## src/rtl/store_align_buffer_if.sv

```systemverilog
// Bus bundle for store_align_buffer: pipeline store/load slot, stall and
// hazard feedback, and the data memory write port with its req/ack handshake.
interface store_align_buffer_if #(
    parameter int DEPTH = 4
);
    localparam int CNT_W = $clog2(DEPTH) + 1;

    // Pipeline side
    logic             halt;
    logic             bubble_in;
    logic             is_store;
    logic             is_load;
    logic [4:0]       opcode;
    logic [31:0]      addr;
    logic [31:0]      store_data;
    logic             stall;
    logic             load_hazard;

    // Data memory write port
    logic             mem_req;
    logic [31:0]      mem_addr;
    logic [31:0]      mem_wdata;
    logic [3:0]       mem_be;
    logic             mem_ack;

    // Status
    logic             empty;
    logic [CNT_W-1:0] count;

    // Driver of the pipeline slot and the memory acknowledge
    modport master (
        output halt, bubble_in, is_store, is_load, opcode, addr, store_data, mem_ack,
        input  stall, load_hazard, mem_req, mem_addr, mem_wdata, mem_be, empty, count
    );

    // The store buffer itself
    modport slave (
        input  halt, bubble_in, is_store, is_load, opcode, addr, store_data, mem_ack,
        output stall, load_hazard, mem_req, mem_addr, mem_wdata, mem_be, empty, count
    );
endinterface

```

## src/rtl/store_align_buffer.sv

```systemverilog
// Store alignment buffer: turns byte/halfword/word stores into word-aligned
// writes with byte enables, queues them in a DEPTH-entry FIFO and drains the
// head entry to data memory over req/ack. Raises stall when a store meets a
// full queue and load_hazard when a load hits the word of a pending store.
module store_align_buffer #(
    parameter int DEPTH = 4
) (
    input  logic                 clk,
    input  logic                 rst,
    store_align_buffer_if.slave  bus
);
    localparam int PTR_W = $clog2(DEPTH);
    localparam int CNT_W = PTR_W + 1;

    // Queue state
    logic [PTR_W-1:0] head_reg;
    logic [PTR_W-1:0] tail_reg;
    logic [CNT_W-1:0] count_reg;
    logic [DEPTH-1:0] valid_reg;

    // Entry payload; only ever read behind a valid bit, so it needs no reset
    logic [29:0]      entry_word_reg [DEPTH];
    logic [31:0]      entry_data_reg [DEPTH];
    logic [3:0]       entry_be_reg   [DEPTH];

    // Aligned form of the incoming store
    logic             op_in_range;
    logic [3:0]       align_be;
    logic [31:0]      align_data;

    logic             full;
    logic             store_slot;
    logic             enq;
    logic             pop;
    logic [DEPTH-1:0] hit;

    // Lane alignment: pick byte enables and shift data into its lanes from
    // the opcode size class and the low address bits
    always_comb begin
        op_in_range = (bus.opcode >= 5'd3) && (bus.opcode <= 5'd11);
        align_be    = 4'b0000;
        align_data  = 32'h0000_0000;
        if (bus.opcode <= 5'd5) begin
            align_be   = 4'b1111;
            align_data = bus.store_data;
        end else if (bus.opcode <= 5'd8) begin
            case (bus.addr[1:0])
                2'b00: begin
                    align_be   = 4'b0011;
                    align_data = {16'h0000, bus.store_data[15:0]};
                end
                2'b01: begin
                    align_be   = 4'b0110;
                    align_data = {8'h00, bus.store_data[15:0], 8'h00};
                end
                default: begin
                    align_be   = 4'b1100;
                    align_data = {bus.store_data[15:0], 16'h0000};
                end
            endcase
        end else begin
            align_be   = 4'b0001 << bus.addr[1:0];
            align_data = {24'h000000, bus.store_data[7:0]} << {bus.addr[1:0], 3'b000};
        end
    end

    // Full is judged on the registered count, so a same-cycle pop never
    // makes room for a store in that cycle
    assign full       = (count_reg == CNT_W'(DEPTH));
    assign store_slot = bus.is_store && !bus.bubble_in && op_in_range;
    assign enq        = store_slot && !bus.halt && !full;
    assign pop        = bus.mem_req && bus.mem_ack;

    // Per-entry word match against the load address
    generate
        for (genvar gi = 0; gi < DEPTH; gi++) begin : g_hit
            assign hit[gi] = valid_reg[gi] && (entry_word_reg[gi] == bus.addr[31:2]);
        end
    endgenerate

    assign bus.stall       = store_slot && full;
    assign bus.load_hazard = bus.is_load && !bus.bubble_in && (|hit);

    // Head entry presented to memory; forced to zero when nothing is pending
    assign bus.mem_req   = (count_reg != '0);
    assign bus.mem_addr  = bus.mem_req ? {entry_word_reg[head_reg], 2'b00} : 32'h0000_0000;
    assign bus.mem_wdata = bus.mem_req ? entry_data_reg[head_reg] : 32'h0000_0000;
    assign bus.mem_be    = bus.mem_req ? entry_be_reg[head_reg] : 4'b0000;
    assign bus.empty     = (count_reg == '0);
    assign bus.count     = count_reg;

    // Pointer and occupancy update; pointers wrap naturally at DEPTH
    always_ff @(posedge clk or posedge rst) begin
        if (rst) begin
            head_reg  <= '0;
            tail_reg  <= '0;
            count_reg <= '0;
        end else begin
            if (enq) begin
                tail_reg <= tail_reg + PTR_W'(1);
            end
            if (pop) begin
                head_reg <= head_reg + PTR_W'(1);
            end
            if (enq && !pop) begin
                count_reg <= count_reg + CNT_W'(1);
            end else if (pop && !enq) begin
                count_reg <= count_reg - CNT_W'(1);
            end
        end
    end

    // Valid bits: set at the tail on enqueue, cleared at the head on pop.
    // Both cannot target the same slot: that would need a full queue,
    // where enqueue is blocked.
    always_ff @(posedge clk or posedge rst) begin
        if (rst) begin
            valid_reg <= '0;
        end else begin
            for (int i = 0; i < DEPTH; i++) begin
                if (enq && (tail_reg == PTR_W'(i))) begin
                    valid_reg[i] <= 1'b1;
                end else if (pop && (head_reg == PTR_W'(i))) begin
                    valid_reg[i] <= 1'b0;
                end
            end
        end
    end

    // Payload write at the tail slot on enqueue
    always_ff @(posedge clk) begin
        if (enq) begin
            entry_word_reg[tail_reg] <= bus.addr[31:2];
            entry_data_reg[tail_reg] <= align_data;
            entry_be_reg[tail_reg]   <= align_be;
        end
    end
endmodule

```

## src/flat_wrapper.sv

```systemverilog
// flat-port wrapper written by rule: the top's interface ports become plain ports
module store_align_buffer_flat 
#(
    parameter int DEPTH = 4
)
  (clk, rst, bus_halt, bus_bubble_in, bus_is_store, bus_is_load, bus_opcode, bus_addr, bus_store_data, bus_mem_ack, bus_stall, bus_load_hazard, bus_mem_req, bus_mem_addr, bus_mem_wdata, bus_mem_be, bus_empty, bus_count);
  store_align_buffer_if #(.DEPTH(DEPTH)) bus_i ();
  input  logic clk;
  input  logic rst;
  input wire logic [$bits(bus_i.halt)-1:0] bus_halt;
  input wire logic [$bits(bus_i.bubble_in)-1:0] bus_bubble_in;
  input wire logic [$bits(bus_i.is_store)-1:0] bus_is_store;
  input wire logic [$bits(bus_i.is_load)-1:0] bus_is_load;
  input wire logic [$bits(bus_i.opcode)-1:0] bus_opcode;
  input wire logic [$bits(bus_i.addr)-1:0] bus_addr;
  input wire logic [$bits(bus_i.store_data)-1:0] bus_store_data;
  input wire logic [$bits(bus_i.mem_ack)-1:0] bus_mem_ack;
  output wire logic [$bits(bus_i.stall)-1:0] bus_stall;
  output wire logic [$bits(bus_i.load_hazard)-1:0] bus_load_hazard;
  output wire logic [$bits(bus_i.mem_req)-1:0] bus_mem_req;
  output wire logic [$bits(bus_i.mem_addr)-1:0] bus_mem_addr;
  output wire logic [$bits(bus_i.mem_wdata)-1:0] bus_mem_wdata;
  output wire logic [$bits(bus_i.mem_be)-1:0] bus_mem_be;
  output wire logic [$bits(bus_i.empty)-1:0] bus_empty;
  output wire logic [$bits(bus_i.count)-1:0] bus_count;
  assign bus_i.halt = bus_halt;
  assign bus_i.bubble_in = bus_bubble_in;
  assign bus_i.is_store = bus_is_store;
  assign bus_i.is_load = bus_is_load;
  assign bus_i.opcode = bus_opcode;
  assign bus_i.addr = bus_addr;
  assign bus_i.store_data = bus_store_data;
  assign bus_i.mem_ack = bus_mem_ack;
  assign bus_stall = bus_i.stall;
  assign bus_load_hazard = bus_i.load_hazard;
  assign bus_mem_req = bus_i.mem_req;
  assign bus_mem_addr = bus_i.mem_addr;
  assign bus_mem_wdata = bus_i.mem_wdata;
  assign bus_mem_be = bus_i.mem_be;
  assign bus_empty = bus_i.empty;
  assign bus_count = bus_i.count;
  store_align_buffer #(.DEPTH(DEPTH)) u_core (.clk(clk), .rst(rst), .bus(bus_i));
endmodule
```

## config.mk

```make
export PLATFORM = ihp-sg13g2
export DESIGN_NAME = store_align_buffer_flat
export DESIGN_NICKNAME = d
export VERILOG_FILES = /design/src/rtl/store_align_buffer_if.sv /design/src/rtl/store_align_buffer.sv /design/src/flat_wrapper.sv
export SDC_FILE = /design/constraint.sdc
export NUM_CORES = 1
export LEC_CHECK = 0
export ABC_AREA = 1
export ABC_CLOCK_PERIOD_IN_PS = 1600
export BUFFER_PORTS_ARGS = -buffer_cell sg13g2_buf_2
export CAP_MARGIN = 30
export CORE_MARGIN = 20
export CORE_UTILIZATION = 40
export CTS_CLUSTER_SIZE = 8
export DETAILED_ROUTE_END_ITERATION = 16
export HOLD_SLACK_MARGIN = 0.1
export REMOVE_ABC_BUFFERS = 1
export SYNTH_ARGS = -nofsm -noshare
export SYNTH_HDL_FRONTEND = slang
export SYNTH_SLANG_ARGS = --single-unit
```

## constraint.sdc

```tcl
create_clock -name clk -period 1.6 [get_ports clk]
set_clock_uncertainty 0.05 [all_clocks]
set_input_delay 0.32 -clock clk [delete_from_list [all_inputs] [get_ports clk]]
set_output_delay 0.32 -clock clk [all_outputs]
set_load 0.01 [all_outputs]
```

Yosys cells after proc, flatten, opt, wreduce, memory -nomap -nowiden

Memories as Yosys holds them, arrays and structs flattened.
Index checks and enable logic that the tools add are counted.

Add/subtract/negate cells: 4
Magnitude comparators: 4
Equal/unequal tests: 12
Shift-type cells: 2
Muxes and demuxes: 21
Reductions and logical operators: 39

Operator list:

| kind                  | number |
|---|---|
| $mux W32              | 4 |
| $eq A30 B30 Y1        | 4 |
| $pmux W32 S2          | 1 |
| $shl A8 B5 Y32        | 1 |
| $logic_and A1 B1 Y1   | 23 |
| $mux W4               | 3 |
| $le A5 B4 Y1 const B  | 2 |
| $mux W1               | 10 |
| $reduce_bool A2 Y1    | 5 |
| $eq A2 B2 Y1 const B  | 4 |
| $pmux W4 S2           | 1 |
| $eq A2 B1 Y1 const B  | 3 |
| $logic_not A2 Y1      | 3 |
| $mux W3               | 2 |
| $ge A5 B2 Y1 const B  | 1 |
| $le A5 B3 Y1 const B  | 1 |
| $logic_not A1 Y1      | 5 |
| $add A2 B1 Y2 const B | 2 |
| $reduce_or A4 Y1      | 1 |
| $shl A1 B2 Y4 const A | 1 |
| $add A3 B1 Y3 const B | 1 |
| $eq A3 B3 Y1 const B  | 1 |
| $logic_not A3 Y1      | 1 |
| $reduce_bool A3 Y1    | 1 |
| $sub A3 B1 Y3 const B | 1 |

Register bits: 11
RAM bits: 264
Input port bits: 76
Output and inout bits: 75
Word-level logic and storage cells: 92
Memories kept: 3

Memory list:

| memory                | words | bits a word | rd ports | clocked after Yosys merged registers in | wr ports | RTL line                 | text |
|---|---|---|---|---|---|---|---|
| u_core.entry_data_reg | 4     | 32          | 1        | 0                                       | 1        | store_align_buffer.sv:23 | `logic [31:0] entry_data_reg [DEPTH];` |
| u_core.entry_word_reg | 4     | 30          | 5        | 0                                       | 1        | store_align_buffer.sv:22 | `logic [29:0] entry_word_reg [DEPTH];` |
| u_core.entry_be_reg   | 4     | 4           | 1        | 0                                       | 1        | store_align_buffer.sv:24 | `logic [3:0] entry_be_reg [DEPTH];` |

Longest topological paths before layout

Gate-level depths: netlist of run 1.

Word-level depth: 9
Depth in mapped cells: 12

Worst setup path before layout of run 1

Ideal clock, no wire load.

Path kind: input-to-output
From: input port bus_addr[3]
To: output port bus_load_hazard
Data arrival time: 1.052 ns
Slack: 0.178 ns
Stages on the path: 12
Buffers on the path: 1
Path through: buf_1 inv_1 nor2_1 nor2_1 nand2_1 nor2_1 nand2_1 nor2_1 nand2_1 nand2_1 nor2_1 nor2b_1

Cells in the longest elaborated chain, start to end: 4
Elaborated cells between the ends (all ways): 10

Ends and longest elaborated chain:

| item                  | RTL line                 | text |
|---|---|---|
| from (decl)           | flat_wrapper.sv:15       | `input wire logic [$bits(bus_i.addr)-1:0] bus_addr;` |
| $eq A30 B30 Y1        | store_align_buffer.sv:77 | `assign hit[gi] = valid_reg[gi] && (entry_word_reg[gi] == bus.addr[31:2]);` |
| $logic_and A1 B1 Y1   | store_align_buffer.sv:77 |  |
| $reduce_or A4 Y1 *    | store_align_buffer.sv:82 | `assign bus.load_hazard = bus.is_load && !bus.bubble_in && (\|hit);` |
| $logic_and A1 B1 Y1 * | store_align_buffer.sv:82 |  |
| to (decl)             | flat_wrapper.sv:19       | `output wire logic [$bits(bus_i.load_hazard)-1:0] bus_load_hazard;` |

Mark *: on every way between the ends. The rest lies on a longest branch, timed or not.

==> reports/qor.log, run 1 <==
qor: route.detail_route.wirelength 72,100 um
qor: final_layout.layout-area-overhead-vs-synth 26.8%
qor: clock_tree.cts_htree_levels 3
qor: clock_tree.cts_inserted_buffers 44
qor: pwr.power.leakage 2480 nW
qor: die.start_util 40.6%
qor: setup_path.critical_path.startpoint_type flop
qor: yosys.synth_simple_gate_area_share 24.8%
qor: sta.final.hold.worst_slack 0.166 ns
qor: placement.number_of_cells_in_the_design_after_placement 2,624
qor: pwr.power.density 837 nW/um^2
qor: clock_tree.cts.reportedPaths.clkPinSlew 0.03 ns
qor: final_layout.nets 2,783
qor: final_layout.post_layout_nonfiller_instances 2,711
qor: setup_path.critical_path_peak_fanout 3
qor: setup_path.crit_type flop to output pin
qor: die.coreArea 73,000 um^2
qor: sta.final-hold-violation-count 0
qor: die.die_area 97,600 um^2
qor: sta.drv_fanout 0
qor: route.drt_pre_antenna_iters 5
qor: sta.setup_ws -0.172 ns
qor: pwr.ir_drop 0.0159 V
qor: global_routing.grt_max_degree 9
qor: worst_hold_path.hold_class input port to flop
qor: sta.timing.final.setup_violations 66
qor: clock_tree.cts.sinks 275
qor: die.tap_cell_count 0
qor: yosys.synth_cells 2,061
qor: die.die_height 312 um
qor: global_routing.grt_pass1_vias 15,116
qor: clock_tree.max-clock-path-buffers 3
qor: final_layout.final_layout_size_suffix_gt1_share 20.0%
qor: yosys.xor_and_xnor_area_share_after_synthesis 1.86%
qor: sta.slew_headroom 86.6%
qor: placement.post_dp_area 33,800 um^2
qor: global_routing.grt_pass1_wl 108,000 um
qor: route.detail_route.iter0.violations 863
qor: sta.fin_crit 1.77 ns
qor: placement.routabilityCongestion 0.533
qor: yosys.ys.warnings.count 1
qor: route.ant_nets 0
qor: sta.final-max-slew-violation-count 0
qor: final_layout.final_design_area_no_fill 37,600 um^2
qor: worst_hold_path.min_delay_path_depth 3
qor: setup_path.timing.critical_path.required 1.23 ns
qor: yosys.synth.ff_latch_count 275
qor: yosys.netlist-cell-type-count 30
qor: yosys.synth_comb_area_leader simple AND/OR/NAND/NOR gates
qor: yosys.synth.cell_area 29,700 um^2
qor: die.placementRows 71
qor: sta.rsz0062_at_grt yes
qor: placement.numPortBuffers 148
qor: yosys.synth_compound_gate_area_share 14.4%
qor: final_layout.num-fill-cells 4,172
qor: sta.max_frequency 564 MHz
qor: route.vias_after_detailed_routing 15,063
qor: run.maxCapViolCount 0
qor: final_layout.largest_register_ff_count 128
qor: clock_tree.cts_root_buffer buf_8
qor: run_status.violations negative setup slack
qor: die.io-pin-count 151
qor: route.drc_errors 0
qor: yosys.synth-seq-area-share 45.4%
qor: sta.share_of_the_clock_period_used_by_the_worst_path 111%
qor: placement.detailedPlace.worstSlack -0.267 ns
qor: yosys.synth-main-ff-cell dfrbpq_1
qor: final_layout.insertedDiodeCount 0
qor: setup_path.setup.worst_path.end_class output pin
qor: sta.slew_at_the_pin_closest_to_its_max_slew_limit 0.336 ns
qor: route.route.detailed.vias_per_inst 5.56
qor: global_routing.globalRoute.totalOverflow 0
qor: setup_path.arrival 1.40 ns
qor: yosys.synth_area_per_cell 14.4 um^2
qor: clock_tree.clock_latency 0.31 ns
qor: placement.dp.final_hpwl 57,500 um
qor: die.chip_width 312 um
qor: run_status.run_status complete, but fails checks
qor: global_routing.initial_antenna_violation_count 0
qor: setup_path.r2r_cells 12
qor: yosys.post_synth_mux_area_share 0%
qor: global_routing.grt.total_usage 9.45%
qor: clock_tree.tritoncts done
qor: route.routed_wire_per_std_cell 26.6 um
==> cells in the final DEF, fill, tap and decap left out, types with 2 or more instances in the layout <==
master    count
a21oi_1      29
a21oi_2      65
a221oi_1     66
buf_1       182
buf_16       67
buf_2       195
buf_4        13
buf_8        90
dfrbpq_1    265
dfrbpq_2     10
inv_1       216
inv_2         9
inv_4         7
inv_8         2
nand2_1     337
nand2_2      52
nand2b_1     17
nand3_1      96
nor2_1      383
nor2_2       24
nor2b_1      35
nor2b_2       2
nor3_1        2
nor3_2        7
o21ai_1     233
tiehi       264
tielo         2
xnor2_1      28
xor2_1       10
==> timing repair <==
action,in CTS,in global routing
pin swaps,65,71
setup buffers,26,15
hold buffers,0,0
resized for setup,156,56
cloned,0,0
endpoints found under the setup margin,77,72
==> report_power, final <==
part	switching [mW]	total [mW]	internal (mW)
clock	2.14	6.27	4.12
sequential	1.25	14.3	13.1
combinational	5.65	10.9	5.23
==> layer usage <==
metal,part of all wire [%],wire [um],global-route usage [%]
Metal2,53,38100,23.5
Metal3,44,31400,15.0
Metal4,3.5,2550,0.144
Metal5,0.050,36,0
==> cell usage after synthesis, types with 30 or more instances <==
cell / n / share of area, %
nor2_1: 404 / 9.9
inv_1: 223 / 4.1
buf_2: 58 / 1.8
buf_1: 44 / 1.1
a221oi_1: 66 / 3.2
nor2b_1: 37 / 1.1
nand2_1: 376 / 9.2
buf_8: 33 / 2.6
nand3_1: 96 / 2.9
a21oi_2: 64 / 3.1
a21oi_1: 30 / 0.92
dfrbpq_1: 275 / 45
o21ai_1: 233 / 7.1
==> per-stage QoR <==
stage | total power [mW] | utilization (%) | setup TNS [ns]
after CTS | 31.1 | 50.9 | -6.00
after global placement | 23.1 | 46.3 | -1.64
final | 31.5 | 51.5 | -3.76
after global routing | 33.0 | 51.5 | -12.36
after floorplan | 18.9 | - | -468.34
after detailed placement | 23.3 | 46.3 | -7.25
==> final cells by class <==
| cell class | count | area (um^2) | area share [%] |
|---|---|---|---|
| inverter | 234 | 1350 | 3.60 |
| sequential | 275 | 13500 | 35.8 |
| clock buffer | 50 | 2070 | 5.51 |
| multi-input combinational | 1389 | 12400 | 33.0 |
| timing repair buffer | 497 | 6370 | 16.9 |
| tie | 266 | 1930 | 5.13 |
==> critical path, stage by stage, from the launching register on <==
cell	delay [ns]
dfrbpq_2	0.20
inv_4	0.03
nand2_2	0.05
nand3_1	0.21
nor2_1	0.11
nand2_1	0.08
nor2_2	0.07
nand2_1	0.06
nand2_1	0.05
nor2_2	0.07
nor2b_1	0.06
buf_2	0.09
==> worst paths after layout <==
kind / endpoint / slack [ns] / from
hold / removal: u_core.entry_word_reg[3][22] / 0.17 / bus_addr[24]
setup reg to reg: u_core.entry_word_reg[3][8] / 0.10 / u_core.bus.count[0]
max in group asynchronous: u_core.valid_reg[2] / 0.96 / rst
setup / recovery: bus_load_hazard / -0.17 / u_core.entry_word_reg[3][16]
min in group asynchronous: u_core.bus.count[0] / 0.23 / rst
hold reg to reg: u_core.entry_data_reg[0][20] / 0.24 / u_core.entry_data_reg[0][20]
==> kinds of logic after synthesis <==
kind of cell           after synthesis
buffers and inverters              395
other                                2
flip-flops                         275
AO/OA/AOI/OAI                      394
XOR/XNOR                            38
AND/OR/NAND/NOR                    957
Power figures use the tool's default switching activity.
==> run 2, diff against run 1 <==
SETUP_SLACK_MARGIN = 0.3   (was unset)
==> reports/qor.log, run 2 (synthesis gave the netlist of run 1 again) <==
qor: route.drc_errors 0 [unchanged]
qor: setup_path.timing.critical_path.required 1.23 ns [about the same]
qor: route.ant_nets 0 [unchanged]
qor: pwr.netSwitchingPower 9.48 mW [+4.8%]
qor: run.maxCapViolCount 0 [unchanged]
qor: placement.dp.final_hpwl 57,500 um [unchanged]
qor: route.vias_after_detailed_routing 15,798 [+4.9%]
qor: die.chip_width 312 um [unchanged]
qor: sta.fin_crit 1.75 ns [-0.0255 ns]
qor: pwr.power.internal 22.8 mW [+1.6%]
qor: global_routing.grt_pass1_wl 113,000 um [+5.1%]
qor: route.routed_wire_per_std_cell 28.2 um [+6.2%]
qor: setup_path.setup.worst_path.end_class output pin
qor: pwr.p_seq_share 44.8% [-0.7 points]
qor: clock_tree.cts_htree_levels 3 [unchanged]
qor: setup_path.arrival 1.38 ns [-0.02 ns]
qor: global_routing.grt_max_degree 9 [unchanged]
qor: die.io-pin-count 151 [unchanged]
qor: die.start_util 40.6% [unchanged]
qor: pwr.power.leakage 2340 nW [-5.8%]
qor: die.die_area 97,600 um^2 [unchanged]
qor: clock_tree.cts_root_buffer buf_8
qor: pwr.ir_drop 0.0180 V [+13%]
qor: sta.rsz0062_at_grt yes
qor: setup_path.critical_path_peak_fanout 3 [unchanged]
qor: pwr.switching_share 29.4% [+0.64 points]
qor: final_layout.ff_latch_area 13,500 um^2 [about the same]
qor: worst_hold_path.hold_class input port to flop
qor: sta.max_frequency 573 MHz [+1.5%]
qor: final_layout.num-fill-cells 3,726 [-11%]
qor: final_layout.final_layout_size_suffix_gt1_share 30.1% [+10 points]
qor: final_layout.final_util 58.5% [+6.9 points]
qor: final_layout.insertedDiodeCount 0 [unchanged]
qor: placement.numPortBuffers 148 [unchanged]
qor: final_layout.nets 2,856 [+2.6%]
qor: clock_tree.cts_inserted_buffers 44 [unchanged]
qor: final_layout.most-common-layout-cells nor2_1 (311), tiehi (264), dfrbpq_1 (262), o21ai_1 (233), inv_1 (215)
qor: die.tap_cell_count 0 [unchanged]
qor: setup_path.critical-path-slowest-cell dfrbpq_1
qor: final_layout.layout-area-overhead-vs-synth 43.9%
qor: setup_path.cpPeakStageDelay 0.20 ns [about the same]
qor: pwr.share_clk_of_total_power 19.5% [-0.4 points]
qor: sta.timing.final.setup_violations 64 [-3.0%]
qor: clock_tree.cts_hold_buf 0 [unchanged]
qor: route.drt_pre_antenna_iters 4 [-1]
qor: die.die_height 312 um [unchanged]
qor: die.coreArea 73,000 um^2 [unchanged]
qor: final_layout.area_of_the_multi_input_gates 13,200 um^2 [+6.4%]
qor: run_status.violations negative setup slack
qor: route.detail_route.wirelength 78,600 um [+9.1%]
qor: run_status.run_status complete, but fails checks
qor: sta.drv_fanout 0 [unchanged]
qor: pwr.power.density 756 nW/um^2 [-9.7%]
qor: final_layout.largest_register_ff_count 128 [unchanged]
qor: global_routing.grt_pass1_vias 15,657 [+3.6%]
qor: die.placementRows 71 [unchanged]
qor: setup_path.worstPathBufferInverterCount 2 [unchanged]
qor: final_layout.leading_cell_type_in_the_layout_fill_and_taps_excluded nor2_1
qor: sta.setup-tns-final -4.58 ns [-0.819 ns]
qor: setup_path.path_cells xnor2_1 -> buf_2 -> nand2_2 -> nor2_2 -> nand2_1 -> nor2_2 -> nand2_1 -> nand2_1 -> nor2_2 -> nor2b_1 -> buf_2
qor: sta.slew_headroom 85.1% [-1.5 points]
qor: clock_tree.clock_latency 0.31 ns [about the same]
qor: sta.share_of_the_clock_period_used_by_the_worst_path 109% [-1.6 points]
qor: sta.slew_at_the_pin_closest_to_its_max_slew_limit 0.373 ns [+0.0370 ns]
qor: global_routing.globalRoute.totalOverflow 0 [unchanged]
qor: global_routing.initial_antenna_violation_count 0 [unchanged]
qor: pwr.power.combinational.fraction 35.7% [+1.1 points]
qor: placement.routabilityCongestion 0.533 [unchanged]
qor: sta.setup_ws -0.147 ns [+0.0255 ns]
qor: sta.final-max-slew-violation-count 0 [unchanged]
qor: setup_path.rrSetupSlack 0.03 ns [-0.07 ns]
qor: clock_tree.cts.reportedPaths.clkPinSlew 0.03 ns [about the same]
qor: sta.final-hold-violation-count 0 [unchanged]
qor: clock_tree.cts.sinks 275 [unchanged]
qor: setup_path.crit_type flop to output pin
qor: setup_path.critical_path.startpoint_type flop
qor: setup_path.crit_family simple AND/OR/NAND/NOR gates
qor: clock_tree.tritoncts done
qor: global_routing.grt.total_usage 9.95% [+0.50 points]
qor: route.route.detailed.vias_per_inst 5.67 [+2.1%]
qor: clock_tree.max-clock-path-buffers 3 [unchanged]
qor: route.detail_route.iter0.violations 987 [+14%]
run 2: changes by cell type in the layout (fill, tap and decap cells not counted), moves of 13 or more:
| cell | delta |
|---|---|
| nand2_2 | +126 |
| buf_2 | -13 |
| nor2_2 | +72 |
| a21oi_2 | +13 |
| nor2_1 | -72 |
| a21oi_1 | -13 |
| nand2_1 | -126 |
| buf_16 | +100 |
run 2: power by group through the flow:
stage / Clock (mW) / Combinational, mW / Sequential [mW]
floorplan: 0 / 4.98 / 13.9
global placement: 0 / 8.84 / 14.2
detailed placement: 0 / 8.97 / 14.3
CTS: 6.32 / 10.9 / 14.3
global route: 6.56 / 12.5 / 14.6
finish: 6.31 / 11.5 / 14.4
run 2: area by class of cell:
cell class / count / share of cell area [%]
flip-flops and latches: 275 / 31.6
multi-input cells: 1389 / 30.9
repair buffers: 570 / 24.8
clock buffers: 50 / 4.85
tie cells: 266 / 4.52
inverters: 234 / 3.32
run 2: final timing paths:
kind                                               from                           end  cells after the start
max reg2reg                         u_core.bus.count[0]   u_core.entry_data_reg[0][0]                     14
max in group asynchronous                           rst           u_core.valid_reg[2]                      3
min reg2reg                u_core.entry_data_reg[0][18]  u_core.entry_data_reg[0][18]                      2
min                                        bus_addr[30]  u_core.entry_word_reg[1][28]                      3
max                        u_core.entry_word_reg[3][18]               bus_load_hazard                     11
min in group asynchronous                           rst           u_core.bus.count[2]                      2
run 2: stage by stage:
stage          setup WS [ns]  area (um^2)  total power [mW]  cells  hold WS [ns]
6_report              -0.147        42700              32.3   2784         0.153
5_1_grt               -0.284        42700              33.7   2784         0.129
4_1_cts               -0.186        41000              31.6   2759         0.124
3_5_place_dp          -0.267        33800              23.3   2624         0.233
3_3_place_gp          -0.195        33800              23.1   2623         0.231
2_1_floorplan          -1.95        28900              18.9   2164         0.221
run 2: metal layers:
metal | wire [um] | up-vias | part of all wire (%) | global-route usage, %
Metal5 | 0 | - | 0 | 0
Metal4 | 3660 | 0 | 4.7 | 0.165
Metal3 | 32500 | 527 | 41 | 15.4
Metal2 | 42400 | 7325 | 54 | 25.3
Metal1 | - | 7946 | - | -
run 2: repair_timing:
item / CTS / global route
pin swaps: 69 / 65
hold endpoints to repair: 0 / 0
setup buffers: 85 / 25
gates resized for setup: 510 / 177
gates cloned: 0 / 0
endpoints found under the setup margin: 330 / 342
run 2: worst register-to-register path: stages (launching register included):
cell      delay, ns
dfrbpq_2       0.19
nor2_2         0.05
buf_1          0.07
buf_1          0.06
buf_2          0.08
a21oi_2        0.08
nand2_2        0.08
buf_8          0.10
buf_8          0.07
nor3_2         0.14
buf_8          0.16
buf_16         0.11
buf_16         0.07
nor2_2         0.03
a21oi_2        0.08
==> run 3, diff against run 2 <==
CELL_PAD_IN_SITES_DETAIL_PLACEMENT = 1   (was unset)
CELL_PAD_IN_SITES_GLOBAL_PLACEMENT = 1   (was unset)
GPL_TIMING_DRIVEN = 0   (was unset)
PLACE_DENSITY_LB_ADDON = 0.1   (was unset)
==> reports/qor.log, run 3 (synthesis gave the netlist of run 1 again) <==
qor: global_routing.initial_antenna_violation_count 0 [unchanged]
qor: sta.drv_fanout 0 [unchanged]
qor: setup_path.critical_path_peak_fanout 2 [-1]
qor: clock_tree.cts.reportedPaths.clkPinSlew 0.03 ns [about the same]
qor: route.detail_route.wirelength 92,200 um [+17%]
qor: setup_path.critical_path.startpoint_type input port
qor: run_status.run_status complete, but fails checks
qor: setup_path.arrival 2.10 ns [+0.72 ns]
qor: run_status.violations negative setup slack
qor: pwr.power.internal 23.3 mW [+2.3%]
qor: clock_tree.tritoncts done
qor: route.ant_nets 0 [unchanged]
qor: route.drc_errors 0 [unchanged]
qor: setup_path.r2r_cells 21 [+7]
qor: global_routing.grt_max_degree 9 [unchanged]
qor: final_layout.final_layout_size_suffix_gt1_share 30.9% [+0.81 points]
qor: pwr.power.leakage 2120 nW [-9.2%]
qor: sta.final-hold-violation-count 0 [unchanged]
qor: setup_path.reg2reg_from u_core.bus.count[0]
qor: pwr.p_seq_share 43.0% [-1.8 points]
qor: clock_tree.cts_root_buffer buf_8
qor: setup_path.setup.worst_path.end_class flop
qor: die.coreArea 73,000 um^2 [unchanged]
qor: final_layout.leading_cell_type_in_the_layout_fill_and_taps_excluded nor2_1
qor: clock_tree.cts_htree_levels 3 [unchanged]
qor: final_layout.insertedDiodeCount 0 [unchanged]
qor: route.route.detailed.vias_per_inst 5.90 [+3.9%]
qor: sta.timing.final.setup_violations 153 [+140%]
qor: setup_path.rrSetupSlack -0.31 ns [-0.34 ns]
qor: setup_path.crit_family buffers and inverters
qor: route.routed_wire_per_std_cell 34.4 um [+22%]
qor: sta.share_of_the_clock_period_used_by_the_worst_path 122% [+13 points]
qor: final_layout.most-common-layout-cells nor2_1 (299), tiehi (264), dfrbpq_1 (258), nand2_1 (247), o21ai_1 (233)
qor: pwr.netSwitchingPower 10.1 mW [+7.1%]
qor: run.maxCapViolCount 0 [unchanged]
qor: placement.dp.final_hpwl 64,400 um [+12%]
qor: clock_tree.cts.sinks 275 [unchanged]
qor: global_routing.globalRoute.totalOverflow 0 [unchanged]
qor: pwr.switching_share 30.3% [+0.96 points]
qor: setup_path.cpMostUsedCell buf_2
qor: setup_path.worst_setup_path_startpoint bus_opcode[1]
qor: setup_path.timing.critical_path.required 1.74 ns [+0.51 ns]
qor: setup_path.critical-path-slowest-cell xnor2_1
qor: sta.setup_ws -0.358 ns [-0.211 ns]
qor: die.die_height 312 um [unchanged]
qor: die.start_util 40.6% [unchanged]
qor: sta.fin_crit 1.96 ns [+0.211 ns]
qor: placement.number_of_cells_in_the_design_after_placement 2,478 [-5.6%]
qor: clock_tree.clock_latency 0.32 ns [about the same]
qor: die.io-pin-count 151 [unchanged]
qor: final_layout.largest_register_ff_count 128 [unchanged]
qor: pwr.share_clk_of_total_power 19.1% [-0.4 points]
qor: pwr.power.combinational.fraction 37.9% [+2.2 points]
qor: die.chip_width 312 um [unchanged]
qor: setup_path.cpPeakStageDelay 0.13 ns [-0.07 ns]
qor: placement.numPortBuffers 148 [unchanged]
qor: route.detail_route.iter0.violations 1,038 [+5.2%]
qor: sta.slew_headroom 84.4% [-0.68 points]
qor: setup_path.worstPathBufferInverterCount 18 [+16]
qor: route.drt_pre_antenna_iters 5 [+1]
qor: final_layout.layout-area-overhead-vs-synth 37.7%
qor: worst_hold_path.hold_class input port to flop
qor: setup_path.crit_type input port to flop
qor: clock_tree.cts_inserted_buffers 44 [unchanged]
qor: setup_path.r2r-end u_core.bus.count[2]
qor: clock_tree.max-clock-path-buffers 3 [unchanged]
qor: final_layout.post_layout_nonfiller_instances 2,679 [-3.8%]
qor: sta.rsz0062_at_grt yes
qor: placement.routabilityCongestion 0.516 [-3.1%]
qor: die.placementRows 71 [unchanged]
qor: route.vias_after_detailed_routing 15,800 [+0.013%]
qor: global_routing.grt_pass1_vias 15,804 [+0.94%]
qor: placement.detailedPlace.worstSlack -1.05 ns [-0.784 ns]
qor: global_routing.grt.total_usage 11.5% [+1.6 points]
qor: die.die_area 97,600 um^2 [unchanged]
qor: setup_path.critPathCapture u_core.bus.count[2]
qor: global_routing.grt_pass1_wl 127,000 um [+12%]
qor: setup_path.critical_path_cell_count 24 [+13]
qor: die.tap_cell_count 0 [unchanged]
qor: sta.final-max-slew-violation-count 0 [unchanged]
qor: final_layout.num-fill-cells 4,811 [+29%]
qor: sta.slew_at_the_pin_closest_to_its_max_slew_limit 0.390 ns [+0.0172 ns]
qor: final_layout.nets 2,751 [-3.7%]
qor: setup_path.path_cells buf_8 -> inv_4 -> o21ai_1 -> inv_1 -> nor3_2 -> buf_8 -> nand2_2 -> buf_1 -> buf_1 -> buf_1 -> buf_1 -> buf_1 -> buf_1 -> buf_2 -> buf_2 -> buf_2 -> buf_2 -> buf_2 -> buf_2 -> buf_2 -> buf_2 -> nand3_1 -> nand2_1 -> xnor2_1
qor: pwr.ir_drop 0.0115 V [-36%]
qor: sta.max_frequency 511 MHz [-11%]
qor: pwr.power.density 819 nW/um^2 [+8.4%]
run 3: cell type report:
class	instances	area, um^2	area share (%)
Sequential cell	275	13500	33.0
Multi-Input combinational cell	1389	13100	32.1
Timing Repair Buffer	465	8840	21.6
Clock buffer	50	2070	5.07
Tie cell	266	1930	4.72
Inverter	234	1410	3.44
run 3: layer usage:
layer	vias to the layer above	wire length [um]	GRT usage, %	share of wire [%]
Metal5	-	60	0	0.065
Metal4	7	3820	0.657	4.1
Metal3	458	36100	16.4	39
Metal2	7587	52300	30.6	57
Metal1	7748	-	-	-
run 3: worst min path at each step:
| stage | startpoint | to | depth (start not counted) | slack [ns] |
|---|---|---|---|---|
| global route | bus_addr[6] | u_core.entry_word_reg[2][4] | 3 | 0.14 |
| floorplan | u_core.entry_data_reg[2][16] | u_core.entry_data_reg[2][16] | 2 | 0.22 |
| detailed placement | u_core.entry_data_reg[2][17] | u_core.entry_data_reg[2][17] | 2 | 0.23 |
| global placement | u_core.entry_data_reg[0][18] | u_core.entry_data_reg[0][18] | 2 | 0.23 |
| finish | bus_addr[6] | u_core.entry_word_reg[2][4] | 3 | 0.17 |
| CTS | bus_addr[6] | u_core.entry_word_reg[2][4] | 3 | 0.13 |
run 3: what timing repair did:
action	in CTS	in global routing
gates cloned	0	0
gates resized for setup	656	252
setup buffers	102	49
endpoints found under the setup margin	338	343
pin swaps	71	101
hold buffers	0	0
endpoints found under the hold margin	0	0
run 3: worst register-to-register path, stage by stage (launching register included):
cell and delay [ns]:
dfrbpq_2 0.19, nor2_2 0.04, buf_2 0.08, a21oi_2 0.09
nand2_2 0.09, buf_1 0.08, buf_1 0.06, buf_1 0.07
buf_1 0.07, buf_1 0.07, buf_1 0.07, buf_2 0.07
buf_2 0.07, buf_2 0.07, buf_2 0.07, buf_2 0.07
buf_2 0.07, buf_2 0.07, buf_2 0.07, nand3_1 0.05
nand2_1 0.09, xnor2_1 0.13
run 3: power by group through the flow:
stage	Clock (mW)	Combinational (mW)	Sequential [mW]
detailed placement	0	8.72	14.2
global placement	0	7.42	14.1
global route	6.67	13.7	14.6
finish	6.40	12.7	14.4
CTS	6.41	11.0	14.2
floorplan	0	4.98	13.9
run 3: metrics by stage:
step	hold WS [ns]	instance area, um^2	TNS [ns]	power, mW	util [%]
floorplan	0.221	28900	-468.34	18.9	-
global placement	0.232	30300	-1182.65	21.5	41.4
detailed placement	0.234	31500	-215.67	22.9	43.1
CTS	0.131	38900	-7.80	31.6	53.2
global route	0.136	40900	-31.08	35.0	55.9
finish	0.169	40900	-18.63	33.5	55.9
